<file path="src/rtl/sata_phy_pkg.sv">
// rtl/sata_phy_pkg.sv - shared SATA PHY alignment constants, TX state encoding and comma decode
package sata_phy_pkg;

   localparam logic [31:0] ALIGN_DW = 32'h7B4A4ABC;
   localparam logic [3:0]  ALIGN_K  = 4'b0001;
   localparam logic [7:0]  K28_5    = 8'hBC;

   typedef enum logic [1:0] {
      TX_PASS   = 2'd0,
      TX_DATA   = 2'd1,
      TX_ALIGN0 = 2'd2,
      TX_ALIGN1 = 2'd3
   } tx_state_t;

   // Returns {comma_found, comma_lane}; a comma needs exactly one K flag and K28.5 in that byte.
   function automatic logic [2:0] comma_lane(input logic [31:0] i_dw, input logic [3:0] i_k);
      logic [2:0] res;
      res = 3'b000;
      case (i_k)
         4'b0001: res = {(i_dw[7:0]   == K28_5), 2'd0};
         4'b0010: res = {(i_dw[15:8]  == K28_5), 2'd1};
         4'b0100: res = {(i_dw[23:16] == K28_5), 2'd2};
         4'b1000: res = {(i_dw[31:24] == K28_5), 2'd3};
         default: res = 3'b000;
      endcase
      return res;
   endfunction

endpackage

</file>
<file path="src/rtl/sata_phy_align_ch.sv">
// rtl/sata_phy_align_ch.sv - one SATA channel: RX comma realignment/lock and TX ALIGN insertion
module sata_phy_align_ch
   import sata_phy_pkg::*;
#(
   parameter int C_ALIGN_PERIOD = 256,
   parameter int C_LOCK_ALIGNS  = 4,
   parameter int C_ALIGN_INSERT = 1
) (
   input  logic        i_clk,
   input  logic        i_rst,
   input  logic [31:0] i_txdata,
   input  logic        i_txdatak,
   output logic        o_txdatak_pop,
   output logic [31:0] o_gtx_txdata,
   output logic [3:0]  o_gtx_txdatak,
   input  logic [31:0] i_gtx_rxdata,
   input  logic [3:0]  i_gtx_rxdatak,
   output logic [31:0] o_rxdata,
   output logic        o_rxdatak,
   output logic        o_linkup,
   output logic [1:0]  o_align_lane
);

   localparam int CW = $clog2(C_ALIGN_PERIOD);
   localparam int LW = $clog2(C_LOCK_ALIGNS + 1);
   localparam logic [CW-1:0] CNT_LAST = CW'(C_ALIGN_PERIOD - 1);
   localparam logic [LW-1:0] LOCK_MAX = LW'(C_LOCK_ALIGNS);
   localparam logic          INSERT   = (C_ALIGN_INSERT != 0);

   // RX state
   logic [31:0]   r_hist;
   logic [3:0]    r_hist_k;
   logic [1:0]    r_lane;
   logic [LW-1:0] r_lock_cnt;
   logic          r_linkup;
   logic [31:0]   r_rxdata;
   logic          r_rxdatak;

   logic [2:0]    w_comma;
   logic          w_comma_vld;
   logic [1:0]    w_comma_lane;
   logic [1:0]    w_lane;
   logic [31:0]   w_aligned;
   logic          w_aligned_k;

   // TX state
   tx_state_t     r_state;
   tx_state_t     w_state_nxt;
   logic [CW-1:0] r_cnt;
   logic [CW-1:0] w_cnt_nxt;
   logic          w_pop;
   logic [31:0]   r_gtx_txdata;
   logic [3:0]    r_gtx_txdatak;

   // Comma is judged on the history dword; a new lane applies to that same dword.
   assign w_comma      = comma_lane(r_hist, r_hist_k);
   assign w_comma_vld  = w_comma[2];
   assign w_comma_lane = w_comma[1:0];
   assign w_lane       = w_comma_vld ? w_comma_lane : r_lane;
   assign w_aligned_k  = r_hist_k[w_lane];

   // Splice bytes lane..3 of the history dword with the low bytes of the incoming one.
   always_comb begin
      w_aligned = r_hist;
      case (w_lane)
         2'd1:    w_aligned = {i_gtx_rxdata[7:0],  r_hist[31:8]};
         2'd2:    w_aligned = {i_gtx_rxdata[15:0], r_hist[31:16]};
         2'd3:    w_aligned = {i_gtx_rxdata[23:0], r_hist[31:24]};
         default: w_aligned = r_hist;
      endcase
   end

   // RX history, aligned output register and lane lock tracking.
   always_ff @(posedge i_clk) begin
      if (i_rst) begin
         r_hist     <= '0;
         r_hist_k   <= '0;
         r_lane     <= '0;
         r_lock_cnt <= '0;
         r_linkup   <= 1'b0;
         r_rxdata   <= '0;
         r_rxdatak  <= 1'b0;
      end else begin
         r_hist    <= i_gtx_rxdata;
         r_hist_k  <= i_gtx_rxdatak;
         r_rxdata  <= w_aligned;
         r_rxdatak <= w_aligned_k;
         if (w_comma_vld) begin
            if (w_comma_lane != r_lane) begin
               r_lane     <= w_comma_lane;
               r_lock_cnt <= '0;
               r_linkup   <= 1'b0;
            end else if (w_aligned == ALIGN_DW && r_lock_cnt != LOCK_MAX) begin
               r_lock_cnt <= r_lock_cnt + LW'(1);
               if (r_lock_cnt == LOCK_MAX - LW'(1)) begin
                  r_linkup <= 1'b1;
               end
            end
         end
      end
   end

   // TX next-state, period counter and pop decode.
   always_comb begin
      w_state_nxt = r_state;
      w_cnt_nxt   = r_cnt;
      w_pop       = 1'b1;
      case (r_state)
         TX_PASS: begin
            w_cnt_nxt = '0;
            if (r_linkup && INSERT) begin
               w_state_nxt = TX_DATA;
            end
         end
         TX_DATA: begin
            if (r_cnt == CNT_LAST) begin
               w_state_nxt = TX_ALIGN0;
               w_cnt_nxt   = '0;
            end else begin
               w_cnt_nxt = r_cnt + CW'(1);
            end
         end
         TX_ALIGN0: begin
            w_pop       = 1'b0;
            w_state_nxt = TX_ALIGN1;
         end
         TX_ALIGN1: begin
            w_pop       = 1'b0;
            w_state_nxt = TX_DATA;
         end
         default: begin
            w_state_nxt = TX_PASS;
            w_cnt_nxt   = '0;
         end
      endcase
      if (!r_linkup) begin
         w_state_nxt = TX_PASS;
         w_cnt_nxt   = '0;
      end
   end

   // TX state register and registered transceiver outputs (ALIGN while not popping).
   always_ff @(posedge i_clk) begin
      if (i_rst) begin
         r_state       <= TX_PASS;
         r_cnt         <= '0;
         r_gtx_txdata  <= '0;
         r_gtx_txdatak <= '0;
      end else begin
         r_state <= w_state_nxt;
         r_cnt   <= w_cnt_nxt;
         if (w_pop) begin
            r_gtx_txdata  <= i_txdata;
            r_gtx_txdatak <= {3'b000, i_txdatak};
         end else begin
            r_gtx_txdata  <= ALIGN_DW;
            r_gtx_txdatak <= ALIGN_K;
         end
      end
   end

   assign o_txdatak_pop = w_pop;
   assign o_gtx_txdata  = r_gtx_txdata;
   assign o_gtx_txdatak = r_gtx_txdatak;
   assign o_rxdata      = r_rxdata;
   assign o_rxdatak     = r_rxdatak;
   assign o_linkup      = r_linkup;
   assign o_align_lane  = r_lane;

endmodule

</file>
<file path="src/rtl/sata_phy_align.sv">
// rtl/sata_phy_align.sv - N-channel SATA PHY word alignment and ALIGN insertion, wiring only
module sata_phy_align #(
   parameter int C_CHANNELS     = 2,
   parameter int C_ALIGN_PERIOD = 256,
   parameter int C_LOCK_ALIGNS  = 4,
   parameter int C_ALIGN_INSERT = 1
) (
   input  logic                      phyclk,
   input  logic                      phyreset,
   input  logic [32*C_CHANNELS-1:0]  txdata,
   input  logic [C_CHANNELS-1:0]     txdatak,
   output logic [C_CHANNELS-1:0]     txdatak_pop,
   output logic [32*C_CHANNELS-1:0]  gtx_txdata,
   output logic [4*C_CHANNELS-1:0]   gtx_txdatak,
   input  logic [32*C_CHANNELS-1:0]  gtx_rxdata,
   input  logic [4*C_CHANNELS-1:0]   gtx_rxdatak,
   output logic [32*C_CHANNELS-1:0]  rxdata,
   output logic [C_CHANNELS-1:0]     rxdatak,
   output logic [C_CHANNELS-1:0]     linkup,
   output logic [2*C_CHANNELS-1:0]   align_lane
);

   for (genvar g = 0; g < C_CHANNELS; g++) begin : g_ch
      sata_phy_align_ch #(
         .C_ALIGN_PERIOD (C_ALIGN_PERIOD),
         .C_LOCK_ALIGNS  (C_LOCK_ALIGNS),
         .C_ALIGN_INSERT (C_ALIGN_INSERT)
      ) u_ch (
         .i_clk         (phyclk),
         .i_rst         (phyreset),
         .i_txdata      (txdata[32*g +: 32]),
         .i_txdatak     (txdatak[g]),
         .o_txdatak_pop (txdatak_pop[g]),
         .o_gtx_txdata  (gtx_txdata[32*g +: 32]),
         .o_gtx_txdatak (gtx_txdatak[4*g +: 4]),
         .i_gtx_rxdata  (gtx_rxdata[32*g +: 32]),
         .i_gtx_rxdatak (gtx_rxdatak[4*g +: 4]),
         .o_rxdata      (rxdata[32*g +: 32]),
         .o_rxdatak     (rxdatak[g]),
         .o_linkup      (linkup[g]),
         .o_align_lane  (align_lane[2*g +: 2])
      );
   end

endmodule

</file>
<file path="config.mk">
export PLATFORM = asap7
export DESIGN_NAME = sata_phy_align
export DESIGN_NICKNAME = d
export VERILOG_FILES = /design/src/rtl/sata_phy_pkg.sv /design/src/rtl/sata_phy_align_ch.sv /design/src/rtl/sata_phy_align.sv
export SDC_FILE = /design/constraint.sdc
export NUM_CORES = 1
export LEC_CHECK = 0
export BUFFER_PORTS_ARGS = -buffer_cell BUFx2_ASAP7_75t_R
export CORE_ASPECT_RATIO = 0.5
export CORE_MARGIN = 1
export CORE_UTILIZATION = 45
export CORNER = BC
export DETAILED_ROUTE_END_ITERATION = 7
export PLACE_DENSITY = 0.68
export SLEW_MARGIN = 10
export SYNTH_ARGS = -nofsm -noshare
export SYNTH_HDL_FRONTEND = slang
export SYNTH_SLANG_ARGS = --single-unit
</file>
<file path="constraint.sdc">
# times in ps, capacitances in fF
create_clock -name phyclk -period 1230 [get_ports phyclk]
set_input_delay 0 -clock phyclk [delete_from_list [all_inputs] [get_ports phyclk]]
set_output_delay 0 -clock phyclk [all_outputs]
set_load 0.5 [all_outputs]
</file>
Yosys cells after proc, flatten, opt, wreduce, memory -nomap -nowiden
Index checks and enable logic that the tools add are counted.

Input port bits: 140. Bits in latches: 0. RAM bits: 0. Bits in registers: 242. Memory bits (read-only): 0. Output and inout bits: 146. Logic and storage cells: 130. Memories kept: 0.

Multiplexer cells: 34. Bitwise operators: 2. Magnitude comparators: 2. Reduce and logical (&&, ||, !) cells: 24. Multipliers: 0. Div/mod/pow operators: 0. Shifts and indexed selects: 0. Eq/ne operators: 40. Add/sub/neg operators: 4.

Operators with widths (count): one-hot mux 32 bit (3 select lines) (2); equality test 8 bit, second input constant (10); equality test 32 x 31 -> 1 bit, second input constant (2); 2-to-1 mux 31 bit (2); one-hot mux 8 bit (2 select lines) (2); one-hot mux 3 bit (4 select lines) (2); adder 8 x 1 -> 8 bit, second input constant (2); equality test 2 bit, second input constant (8); 2-to-1 mux 8 bit (2); 2-to-1 mux 1 bit (12); 2-to-1 mux 3 bit (4); one-hot mux 2 bit (3 select lines) (2); nonzero test 2 bit (6); OR reduction 2 bit (6); equality test 2 x 1 -> 1 bit, second input constant (4); equality test 4 x 1 -> 1 bit, second input constant (2); equality test 4 x 2 -> 1 bit, second input constant (2); equality test 4 x 3 -> 1 bit, second input constant (2); equality test 4 bit, second input constant (2); 2-to-1 mux 2 bit (4); AND reduction 2 bit (4); adder 3 x 1 -> 3 bit, second input constant (2); equality test 3 x 2 -> 1 bit, second input constant (2); < comparator 2 x 3 -> 1 bit, second input constant (2); other kinds (9) (18).

Longest topological paths before layout
Gate-level depths: netlist of run 1.

Word-level depth: 9. Depth in mapped cells: 18. Mapped depth without buffers: 13.

Hierarchy
Synthesis of run 1 repeated with hierarchy kept, for this count alone.

Cells, all modules: 1394. Area total of the unflattened synthesis: 173.444 um2.

By module, submodules not included: sata_phy_align_ch (cells each 697, instances 2, area an instance 86.722 um2, seq. area each 34.409 um2).

Least setup slack after synthesis of run 1
No wires, ideal clock.

Path type: register to register. From: register g_ch[0].u_ch.r_hist_k[1]. To: register g_ch[0].u_ch.r_linkup. Path slack: 813.6 ps. Buffers on the path: 4. Arrival: 401.0 ps. Stages on the path, launching flop included: 18. Period minus slack after synthesis: 416.4 ps. Path through: DFFHQNx1 > BUFx3 > XOR2x2 > NAND2x1 > NAND2x1 > INVx1 > AOI21x1 > OR2x2 > BUFx4f > BUFx3 > AND2x2 > AOI221x1 > OR5x1 > OR5x1 > OR5x1 > BUFx3 > OR4x1 > NAND2x1.

Cells in the longest elaborated chain, start to end: 9. Elaborated cells on any way between the ends: 17. Those cells by class: 9 x eq/ne; 4 x mux; 4 x reduce/logical.

Ends and longest elaborated chain: start: declaration (RTL line sata_phy_align_ch.sv:32) `logic [3:0] r_hist_k;`; start signal: assignment (RTL line sata_phy_align_ch.sv:85) `r_hist_k <= i_gtx_rxdatak;`; equality test 4 bit (tied with other cells) (RTL line sata_phy_pkg.sv:19) `case (i_k)`; one-hot mux 3 bit (4 select lines) (*) (RTL line sata_phy_pkg.sv:19); 2-to-1 mux 2 bit (RTL line sata_phy_align_ch.sv:59) `assign w_lane = w_comma_vld ? w_comma_lane : r_lane;`; equality test 2 bit or equality test 2 x 1 -> 1 bit (tied branches) (RTL line sata_phy_align_ch.sv:65) `case (w_lane)`; one-hot mux 32 bit (3 select lines) (RTL line sata_phy_align_ch.sv:65); equality test 32 x 31 -> 1 bit (RTL line sata_phy_align_ch.sv:93) `end else if (w_aligned == ALIGN_DW && r_lock_cnt != LOCK_MAX) begin`; logical AND 1 bit (RTL line sata_phy_align_ch.sv:93); nonzero test 2 bit (no source line); AND reduction 3 bit (no source line); end signal: assignment (RTL line sata_phy_align_ch.sv:80) `r_linkup <= 1'b0;`; end signal: assignment (RTL line sata_phy_align_ch.sv:92) `r_linkup <= 1'b0;`; end signal: assignment (RTL line sata_phy_align_ch.sv:96) `r_linkup <= 1'b1;`; end: declaration (RTL line sata_phy_align_ch.sv:35) `logic r_linkup;`.

Every way passes the cells marked *; elsewhere a longest branch is shown, timed or not. A chain may end at the register's enable or synchronous reset.

Final worst setup path of run 1
Ends and elaborated chain as after synthesis.

==> results.sh, run 1 <==
export IMPL_grt_pass1_wl_um=7340
export IMPL_die_w_um=29.9
export IMPL_post_cts_setup_buffer_count=0
export IMPL_finalSetupTns_ps=0
export IMPL_nets=2417
export IMPL_first_global_vias=14600
export IMPL_fp_dieH_um=16.0
export IMPL_grtUsageTotal=0.117
export IMPL_diodes=0
export IMPL_rrSetupSlack_ps=665
export IMPL_drive_above_1_share=0.571
export IMPL_required_ps=1286
export IMPL_use_m2=0.231
export IMPL_p_comb_frac=0.216
export IMPL_r2r_end="g_ch[0].u_ch.o_linkup"
export IMPL_rsz0062_at_grt="false"
export IMPL_dieArea_sq_um=478
export IMPL_start_util=0.458
export IMPL_tightestPinTransition_ps=229
export IMPL_via_per_inst=6.97
export IMPL_seqPwrFrac=0.467
export IMPL_clkSlewWorstSetupHoldPaths_ps=15
export IMPL_wl_per_cell_um=2.25
export IMPL_cts_num_sinks=236
export IMPL_insertion_delay_ps=66
export IMPL_power_density_mw_per_mm2=2690
export IMPL_setup_viol=0
export IMPL_startpoint_type="flip-flop"
export IMPL_io_buffers=279
export IMPL_power_w=0.000663
export IMPL_seq_area_frac_synth=0.392
export IMPL_overflow=0
export IMPL_maxCapViolCount=0
export IMPL_arrival_ps=621
export IMPL_drc=0
export IMPL_syn_to_final_growth_pct=40.1
export IMPL_leakagePower_nw=151
export IMPL_core_sq_um=384
export IMPL_ys_ff_latch=236
export IMPL_ios=286
export IMPL_cts_buffers=13
export IMPL_ir_drop_mv=1.40
export IMPL_totalWireLength_um=5430
export IMPL_m3_usage=0.264
export IMPL_gp_congestion=0.628
export IMPL_post_route_period_util=0.459
export IMPL_min_from="txdata[41]"
export IMPL_firstDrtPassIters=6
export IMPL_fin_area_sq_um=246
export IMPL_cts_tree="done"
export IMPL_hpwl_um=3310
export IMPL_slew_headroom=0.283
export IMPL_drtIter0Drc=451
export IMPL_post_place_ws_ps=678
export IMPL_cts_root_buf="BUFx8"
export IMPL_min_path_cells=6
export IMPL_min_to="g_ch[1].u_ch.o_gtx_txdata[9]"
export IMPL_finalHoldViolCount=0
export IMPL_grtUsagem4=0.0278
export IMPL_finalClockSkew_ps=8.52
export IMPL_cts_htree_levels=1
export IMPL_path_class="flip-flop to flip-flop"
export IMPL_switchingPower_w=0.000174
export IMPL_fin_ws_ps=665
export IMPL_synth_cells=1412
export IMPL_cts_buffer_depth=3
export IMPL_clkPwrFrac=0.317
export IMPL_ant_nets=0
export IMPL_finish_utilization=0.642
export IMPL_slew_violations=0
export IMPL_grt_max_degree=102
export IMPL_placed_cell_area_sq_um=192
export IMPL_worstRegToRegCells=13
export IMPL_max_freq_mhz=1770
export IMPL_top_usage_layer="M3"
export IMPL_vias=16800
export IMPL_intPower_w=0.000489
export IMPL_async_flop_share=0
export IMPL_end_kind="flip-flop"
export IMPL_final_cell_mix="BUFx2 (953), DFFHQNx1 (236), INVx1 (199)"
export IMPL_status="finished clean"
export IMPL_layout_commonest_cell="BUFx2"
export IMPL_mappedNetlistArea_sq_um=176
export IMPL_min_path_type="input pin to flip-flop"
export IMPL_layout_min_cycle_time_ps=565
export IMPL_row_count=51
export IMPL_ys_flop_type="DFFHQNx1"
export IMPL_cp_max_fo=33
export IMPL_synth_avg_cell_area_sq_um=0.124
export IMPL_synth_cell_types=46
export IMPL_swShare=0.263
export IMPL_yosysWarnings=1
export IMPL_r2r_start="g_ch[0].u_ch.r_hist_k[1]"
## cells in the mapped netlist (8+ instances only)
master	instances	share of area
INVx1	200	0.050
AOI21x1	30	0.020
OA21x2	111	0.064
BUFx2	99	0.041
NOR2x1	44	0.022
OA211x2	19	0.013
OR3x1	59	0.029
DFFHQNx1	236	0.39
AND2x2	143	0.071
AO22x1	13	0.0097
AOI211x1	13	0.013
NAND2x1	61	0.030
OA31x2	9	0.011
OR2x2	14	0.0070
OAI21x1	25	0.017
AND4x1	38	0.022
AO221x1	22	0.018
AO21x1	78	0.039
AND3x1	88	0.044
OR4x1	23	0.013
AO32x1	8	0.0053
## critical path: stages, from the launching register on
cell      delay [ps]
DFFHQNx1          66
XOR2x2            39
NAND2x1           39
NAND2x1           14
INVx1             19
AOI221x1          34
AO21x2            54
NAND2x2           65
AOI221x1          29
OR5x1             39
OR5x1             34
OR5x1             49
OR4x1             34
NAND2x1           11
## metrics by stage
step / cells / hold slack (ps)
6_report: 2411 / 0.561
5_1_grt: 2411 / -1.85
4_1_cts: 2085 / -48.7
3_5_place_dp: 1716 / 12.8
3_3_place_gp: 1715 / 12.6
2_1_floorplan: 1417 / 0.558
## worst max-delay path by stage
| stage | from | end | cells after the start | slack [ps] |
|---|---|---|---|---|
| after floorplan | g_ch[0].u_ch.r_hist_k[1] | g_ch[0].u_ch.o_linkup | 17 | 814 |
| after global placement | g_ch[1].u_ch.r_hist_k[2] | g_ch[1].u_ch.r_lock_cnt[2] | 13 | 690 |
| after detailed placement | g_ch[1].u_ch.r_hist_k[2] | g_ch[1].u_ch.r_lock_cnt[2] | 13 | 678 |
| after CTS | g_ch[1].u_ch.r_hist_k[2] | g_ch[1].u_ch.r_lock_cnt[2] | 13 | 680 |
| after global routing | g_ch[1].u_ch.r_hist_k[2] | g_ch[1].u_ch.r_lock_cnt[2] | 13 | 651 |
| final | g_ch[0].u_ch.r_hist_k[1] | g_ch[0].u_ch.o_linkup | 13 | 665 |
## sequential cells by signal, indices dropped and copies added (netlist names)
register,flops
g_ch.u_ch.o_gtx_txdata,64
g_ch.u_ch.o_align_lane,4
g_ch.u_ch.r_cnt,16
g_ch.u_ch.r_hist_k,8
g_ch.u_ch.o_rxdata,64
g_ch.u_ch.o_rxdatak,2
g_ch.u_ch.r_state,4
g_ch.u_ch.o_gtx_txdatak,2
g_ch.u_ch.o_linkup,2
g_ch.u_ch.r_hist,64
g_ch.u_ch.r_lock_cnt,6
## power by group through the flow
stage          Combinational [W]  Sequential (W)  Clock, W
2_1_floorplan          0.0000668        0.000315         0
3_3_place_gp           0.0000924        0.000319         0
3_5_place_dp           0.0000931        0.000319         0
4_1_cts                 0.000117        0.000310  0.000210
5_1_grt                 0.000148        0.000310  0.000219
6_report                0.000143        0.000310  0.000210
## per-layer routing
| layer | part of all wire | routed length, um |
|---|---|---|
| M5 | 0.068 | 372 |
| M4 | 0.094 | 513 |
| M2 | 0.30 | 1630 |
| M3 | 0.54 | 2910 |
| M7 | 0 | 0 |
| M6 | 0 | 0 |
## logic make-up after synthesis
group           count (synthesis)  synth area share
other cells                     1          0.000249
flops                         236             0.392
simple gates                  496             0.260
xor+xnor                        5           0.00456
compound gates                362             0.244
buf+inv                       312            0.0993
## final cells by class
cell class                      instances  area (sq um)
Fill cell                            1767           137
Multi-Input combinational cell        863          89.4
Timing Repair Buffer                  956          69.9
Sequential cell                       236          68.8
Inverter                              201          8.84
Clock buffer                           17          4.43
Tap cell                              128          3.73
Clock inverter                          4         0.889
Tie cell                                6         0.262
## what timing repair did
action,in CTS,in global routing
hold buffers,348,326
gates resized for setup,0,0
endpoints found under the hold margin,183,169
(Power assumes the default switching activity.)
==> run 2: changes to the inputs <==
--- a/config.mk
+++ b/config.mk
@@ -5,13 +5,14 @@
 export SDC_FILE = /design/constraint.sdc
 export NUM_CORES = 1
 export LEC_CHECK = 0
+export ABC_AREA = 1
 export BUFFER_PORTS_ARGS = -buffer_cell BUFx2_ASAP7_75t_R
 export CORE_ASPECT_RATIO = 0.5
 export CORE_MARGIN = 1
 export CORE_UTILIZATION = 45
 export CORNER = BC
 export DETAILED_ROUTE_END_ITERATION = 7
-export PLACE_DENSITY = 0.68
+export PLACE_DENSITY = 0.7
 export SLEW_MARGIN = 10
 export SYNTH_ARGS = -nofsm -noshare
 export SYNTH_HDL_FRONTEND = slang
==> constraint.sdc (replaced) <==
# times in ps, capacitances in fF
create_clock -name phyclk -period 513 [get_ports phyclk]
set_input_delay 0 -clock phyclk [delete_from_list [all_inputs] [get_ports phyclk]]
set_output_delay 0 -clock phyclk [all_outputs]
set_load 0.5 [all_outputs]
==> results.sh, run 2 <==
export IMPL_vias=16900
export IMPL_fp_dieH_um=16.7
export IMPL_slew_headroom=0.432
export IMPL_cts_num_sinks=236
export IMPL_cts_buffers=13
export IMPL_max_freq_mhz=2110
export IMPL_ios=286
export IMPL_dieArea_sq_um=521
export IMPL_cts_htree_levels=1
export IMPL_intPower_w=0.00117
export IMPL_gp_congestion=0.599
export IMPL_drive_above_1_share=0.466
export IMPL_grt_max_degree=62
export IMPL_nets=2685
export IMPL_hpwl_um=3540
export IMPL_tightestPinTransition_ps=182
export IMPL_firstDrtPassIters=7
export IMPL_synth_most_common_cell="INVx1"
export IMPL_mappedNetlistArea_sq_um=193
export IMPL_r2r_end="g_ch[1].u_ch.r_lock_cnt[1]"
export IMPL_totalWireLength_um=5500
export IMPL_worstRegToRegCells=21
export IMPL_clkPwrFrac=0.322
export IMPL_r2r_start="g_ch[1].u_ch.r_hist_k[2]"
export IMPL_ys_flop_type="DFFHQNx1"
export IMPL_yosysWarnings=1
export IMPL_post_route_period_util=0.922
export IMPL_cts_tree="done"
export IMPL_synth_top_area_cell="DFFHQNx1"
export IMPL_whs_ps=-2.46
export IMPL_syn_to_final_growth_pct=38.5
export IMPL_synth_avg_cell_area_sq_um=0.119
export IMPL_dp_cells=1983
export IMPL_netlist_top_cells_area="DFFHQNx1 (36%), NOR2x1 (14%), NAND2x1 (11%)"
export IMPL_cts_buffer_depth=3
export IMPL_rrSetupSlack_ps=40
export IMPL_finish_utilization=0.639
export IMPL_diodes=0
export IMPL_finalHoldViolCount=3
export IMPL_finalClockSkew_ps=5.71
export IMPL_io_buffers=279
export IMPL_via_per_inst=6.28
export IMPL_clkSlewWorstSetupHoldPaths_ps=18
export IMPL_power_w=0.00162
export IMPL_core_sq_um=419
export IMPL_min_path_type="input pin to flip-flop"
export IMPL_finalSetupTns_ps=0
export IMPL_synth_cells=1624
export IMPL_cp_max_fo=25
export IMPL_min_to="g_ch[0].u_ch.o_rxdata[20]"
export IMPL_post_place_ws_ps=49.4
export IMPL_leakagePower_nw=163
export IMPL_end_kind="flip-flop"
export IMPL_wl_per_cell_um=2.05
export IMPL_required_ps=568
export IMPL_layout_min_cycle_time_ps=473
export IMPL_maxCapViolCount=0
export IMPL_violations="negative hold slack"
export IMPL_start_util=0.461
export IMPL_power_density_mw_per_mm2=6050
export IMPL_cts_root_buf="BUFx8"
export IMPL_ant_nets=0
export IMPL_drtIter0Drc=263
export IMPL_startpoint_type="flip-flop"
export IMPL_final_cell_mix="BUFx2 (960), INVx1 (301), NOR2x1 (300)"
export IMPL_row_count=53
export IMPL_ys_ff_latch=236
export IMPL_first_global_vias=14700
export IMPL_ys_top_cells_by_count="INVx1 (302), NOR2x1 (300), DFFHQNx1 (236), NAND2x1 (233), AND2x2 (90)"
export IMPL_synth_top_area_frac=0.356
export IMPL_die_w_um=31.3
export IMPL_seq_area_frac_synth=0.356
export IMPL_slew_violations=0
export IMPL_switchingPower_w=0.000444
export IMPL_synth_cell_types=34
export IMPL_insertion_delay_ps=64
export IMPL_layout_commonest_cell="BUFx2"
export IMPL_overflow=0
export IMPL_swShare=0.274
export IMPL_arrival_ps=528
export IMPL_status="finished, violations left"
export IMPL_grt_pass1_wl_um=7400
export IMPL_setup_viol=0
export IMPL_rsz0062_at_grt="false"
export IMPL_async_flop_share=0
export IMPL_min_path_cells=7
export IMPL_drc=0
export IMPL_min_from="gtx_rxdata[4]"
export IMPL_seqPwrFrac=0.456
export IMPL_stdcell_count=2684
export IMPL_grtUsageTotal=0.112
export IMPL_p_comb_frac=0.222
export IMPL_path_class="flip-flop to flip-flop"
export IMPL_fin_ws_ps=40.0
export IMPL_ir_drop_mv=2.54
-- run 2: stage by stage --
step / area (sq um) / hold WS (ps)
4_1_cts: 247 / -46.8
2_1_floorplan: 193 / -0.239
3_5_place_dp: 213 / 12.8
6_report: 268 / -2.46
5_1_grt: 268 / 1.11
3_3_place_gp: 213 / 12.6
-- run 2: metal layers --
layer	up-vias	wire, um	GRT usage
M1	6776	-	-
M4	296	426	0.0237
M6	0	0	0
M5	0	328	0.0388
M2	8701	1850	0.234
M3	1080	2900	0.243
M7	-	0	0
-- run 2: worst max path at each step --
stage                                   from                         end  slack [ps]  cells after the start
floorplan           g_ch[1].u_ch.r_hist_k[2]  g_ch[1].u_ch.r_lock_cnt[1]         112                     19
global placement    g_ch[1].u_ch.r_hist_k[2]  g_ch[1].u_ch.r_lock_cnt[1]          58                     21
detailed placement  g_ch[1].u_ch.r_hist_k[2]  g_ch[1].u_ch.r_lock_cnt[1]          49                     21
CTS                 g_ch[1].u_ch.r_hist_k[2]  g_ch[1].u_ch.r_lock_cnt[1]          49                     21
global route        g_ch[1].u_ch.r_hist_k[2]  g_ch[1].u_ch.r_lock_cnt[1]          26                     21
finish              g_ch[1].u_ch.r_hist_k[2]  g_ch[1].u_ch.r_lock_cnt[1]          40                     21
-- run 2: final cells by class --
type	count	area, sq um
Fill cell	2077	151
Multi-Input combinational cell	1004	104
Timing Repair Buffer	975	71.4
Sequential cell	236	68.8
Inverter	309	13.7
Clock buffer	19	4.94
Tap cell	133	3.88
Tie cell	6	0.262
Clock inverter	2	0.219
-- run 2: critical path, cell delays in order, from the launching register on --
cell and delay [ps]:
DFFHQNx1 61, INVx3 12, NAND2x1 20, AOI21x1 24
NOR2x1 19, INVx2 9, NAND2x1 11, NOR2x1 9
AOI21x1 29, NAND2x2 15, NAND2x2 37, NOR2x2 57
NAND2x1 23, NAND2x1 10, NOR2x1 17, NOR2x1 13
NAND2x1 12, NOR2x1 12, NAND3x1 13, OAI21x1 17
AO21x1 21, NOR2x1 8
-- run 2: cell families after synthesis --
family	Yosys count	synth area share
buffers and inverters	383	0.103
and+or+nand+nor	809	0.416
DFF	236	0.356
AOI/OAI and AO/OA	191	0.121
xor gates and xnor gates	4	0.00332
other	1	0.000226
-- run 2: what timing repair did --
action | CTS | global route
hold buffers | 402 | 278
endpoints found under the hold margin | 187 | 165
setup buffers | 0 | 0
gates resized for setup | 0 | 0
-- run 2: power by group through the flow --
stage          sequential [W]  clock [W]  combinational (W)
6_report             0.000738   0.000521           0.000359
3_5_place_dp         0.000759          0           0.000239
4_1_cts              0.000738   0.000524           0.000306
2_1_floorplan        0.000754          0           0.000172
3_3_place_gp         0.000759          0           0.000239
5_1_grt              0.000738   0.000543           0.000373
==> run 3: changes to the inputs <==
--- a/config.mk
+++ b/config.mk
@@ -5,7 +5,6 @@
 export SDC_FILE = /design/constraint.sdc
 export NUM_CORES = 1
 export LEC_CHECK = 0
-export ABC_AREA = 1
 export BUFFER_PORTS_ARGS = -buffer_cell BUFx2_ASAP7_75t_R
 export CORE_ASPECT_RATIO = 0.5
 export CORE_MARGIN = 1
==> results.sh, run 3 (synthesized netlist as in run 1, its figures left out) <==
export IMPL_status="finished, violations left"
export IMPL_violations="negative hold slack"
export IMPL_core_sq_um=384
export IMPL_overflow=0
export IMPL_via_per_inst=7.00
export IMPL_diodes=0
export IMPL_nets=2435
export IMPL_finalHoldViolCount=1
export IMPL_first_global_vias=14600
export IMPL_insertion_delay_ps=64
export IMPL_wl_per_cell_um=2.27
export IMPL_firstDrtPassIters=4
export IMPL_cts_buffer_depth=3
export IMPL_fin_ws_ps=7.56
export IMPL_fp_dieH_um=16.0
export IMPL_slew_headroom=0.258
export IMPL_required_ps=566
export IMPL_ant_nets=0
export IMPL_clkSlewWorstSetupHoldPaths_ps=20
export IMPL_cts_root_buf="BUFx8"
export IMPL_tightestPinTransition_ps=237
export IMPL_power_density_mw_per_mm2=6440
export IMPL_maxCapViolCount=0
export IMPL_rrSetupSlack_ps=8
export IMPL_r2r_start="g_ch[0].u_ch.r_hist_k[0]"
export IMPL_path_cells="NAND2x1, OR3x1, OA222x2, AO21x2, AOI221x1, AO21x2, NAND2x2, BUFx3, OA21x2, AOI22x1, OR5x1, OR5x1, OR4x1, NAND2x1"
export IMPL_grt_max_degree=72
export IMPL_row_count=51
export IMPL_wl_m2_um=1630
export IMPL_arrival_ps=558
export IMPL_io_buffers=279
export IMPL_min_path_type="input pin to flip-flop"
export IMPL_cp_startpoint="g_ch[0].u_ch.r_hist_k[0]"
export IMPL_max_freq_mhz=1980
export IMPL_drc=0
export IMPL_die_w_um=29.9
export IMPL_gp_congestion=0.640
export IMPL_setup_worst_path_end="g_ch[0].u_ch.o_linkup"
export IMPL_slew_violations=0
export IMPL_slowest_stage="DFFHQNx1"
export IMPL_grt_pass1_wl_um=7420
export IMPL_rsz0062_at_grt="false"
export IMPL_ios=286
export IMPL_drive_above_1_share=0.575
export IMPL_drtIter0Drc=397
export IMPL_r2r_end="g_ch[0].u_ch.o_linkup"
export IMPL_worstRegToRegCells=14
export IMPL_critical_path_top_delay_family="simple AND/OR/NAND/NOR gates"
export IMPL_cts_num_sinks=236
export IMPL_start_util=0.458
export IMPL_leakagePower_nw=154
export IMPL_cpPeakStageDelay_ps=62
export IMPL_end_kind="flip-flop"
export IMPL_post_place_ws_ps=27.0
export IMPL_cts_tree="done"
export IMPL_cts_htree_levels=1
export IMPL_cp_num_cells=14
export IMPL_dieArea_sq_um=478
export IMPL_syn_to_final_growth_pct=41.1
export IMPL_whs_ps=-0.276
export IMPL_layout_commonest_cell="BUFx2"
export IMPL_vias=17000
export IMPL_layout_min_cycle_time_ps=505
export IMPL_cts_buffers=13
export IMPL_path_class="flip-flop to flip-flop"
export IMPL_finalSetupTns_ps=0
export IMPL_ir_drop_mv=3.25
export IMPL_post_route_period_util=0.985
export IMPL_hpwl_um=3440
export IMPL_startpoint_type="flip-flop"
export IMPL_grtUsageTotal=0.119
export IMPL_finalClockSkew_ps=6.16
export IMPL_m3_length_um=3020
export IMPL_path_buf_inv=1
export IMPL_totalWireLength_um=5500
export IMPL_setup_viol=0
export IMPL_m4_wirelength_um=515
export IMPL_post_cts_resized=0
export IMPL_final_cell_mix="BUFx2 (948), DFFHQNx1 (236), INVx1 (199)"
export IMPL_cp_max_fo=22
## run 3: cell types whose count changed in the layout (fill, tap and decap cells not counted), sizes merged, moves of 22 or more
| cell | delta |
|---|---|
| NAND3 | -64 |
| AND2 | +53 |
| AND4 | +34 |
| AO221 | +22 |
| NOR2 | -269 |
| AOI22 | -32 |
| NAND2 | -187 |
| OR4 | +22 |
| OA21 | +62 |
| INV | -108 |
| NOR3 | -32 |
| AO21 | +67 |
| AND3 | +45 |
| OR3 | +60 |
## run 3: report_power, final
group	total (W)	internal, W	switching [W]
Clock	0.000510	0.000259	0.000251
Combinational	0.000346	0.000204	0.000141
Sequential	0.000742	0.000719	0.0000225
Total	0.00160	0.00118	0.000415
## run 3: how the worst min path moves through the flow
stage / end / start / depth (start not counted)
global placement: g_ch[1].u_ch.o_gtx_txdata[31] / txdata[63] / 2
finish: g_ch[0].u_ch.r_hist[19] / gtx_rxdata[19] / 6
CTS: g_ch[1].u_ch.r_hist[3] / gtx_rxdata[35] / 2
floorplan: g_ch[0].u_ch.o_gtx_txdata[0] / txdata[0] / 1
global route: g_ch[0].u_ch.o_gtx_txdata[19] / txdata[19] / 6
detailed placement: g_ch[0].u_ch.o_gtx_txdata[21] / txdata[21] / 2
## run 3: stage by stage
stage               instance area (sq um)  hold WS [ps]  power [W]  utilization  instances
global placement                      194          12.6   0.000987        0.506       1741
finish                                248        -0.276    0.00160        0.646       2429
floorplan                             176         0.558   0.000916            -       1417
global route                          248        0.0471    0.00163        0.646       2429
CTS                                   225         -48.4    0.00154        0.587       2116
detailed placement                    194          12.8   0.000989        0.506       1741
## run 3: repair_timing
action                                 in CTS  in global routing
setup buffers                               0                  0
endpoints found under the hold margin     180                168
hold buffers                              354                313
## run 3: final cells by class
class / instances / area (sq um)
multi-input combinational: 863 / 89.4
tap: 128 / 3.73
sequential: 236 / 68.8
inverter: 201 / 8.84
clock inverter: 3 / 0.554
timing repair buffer: 974 / 71.6
clock buffer: 18 / 4.67
tie: 6 / 0.262
fill: 1799 / 136
## run 3: routing by layer
| layer | part of all wire | track usage | vias to the layer above |
|---|---|---|---|
| M4 | 0.094 | 0.0290 | 341 |
| M2 | 0.30 | 0.229 | 8798 |
| M6 | 0.00073 | 0 | 0 |
| M1 | - | - | 6526 |
| M3 | 0.55 | 0.277 | 1322 |
| M7 | 0 | 0 | - |
| M5 | 0.060 | 0.0373 | 4 |
## run 3: worst register-to-register path: stages (launching register included)
cell and delay (ps):
DFFHQNx1 62, NAND2x1 29, OR3x1 29, OA222x2 32
AO21x2 19, AOI221x1 30, AO21x2 53, NAND2x2 42
BUFx3 31, OA21x2 29, AOI22x1 11, OR5x1 34
OR5x1 49, OR4x1 35, NAND2x1 11
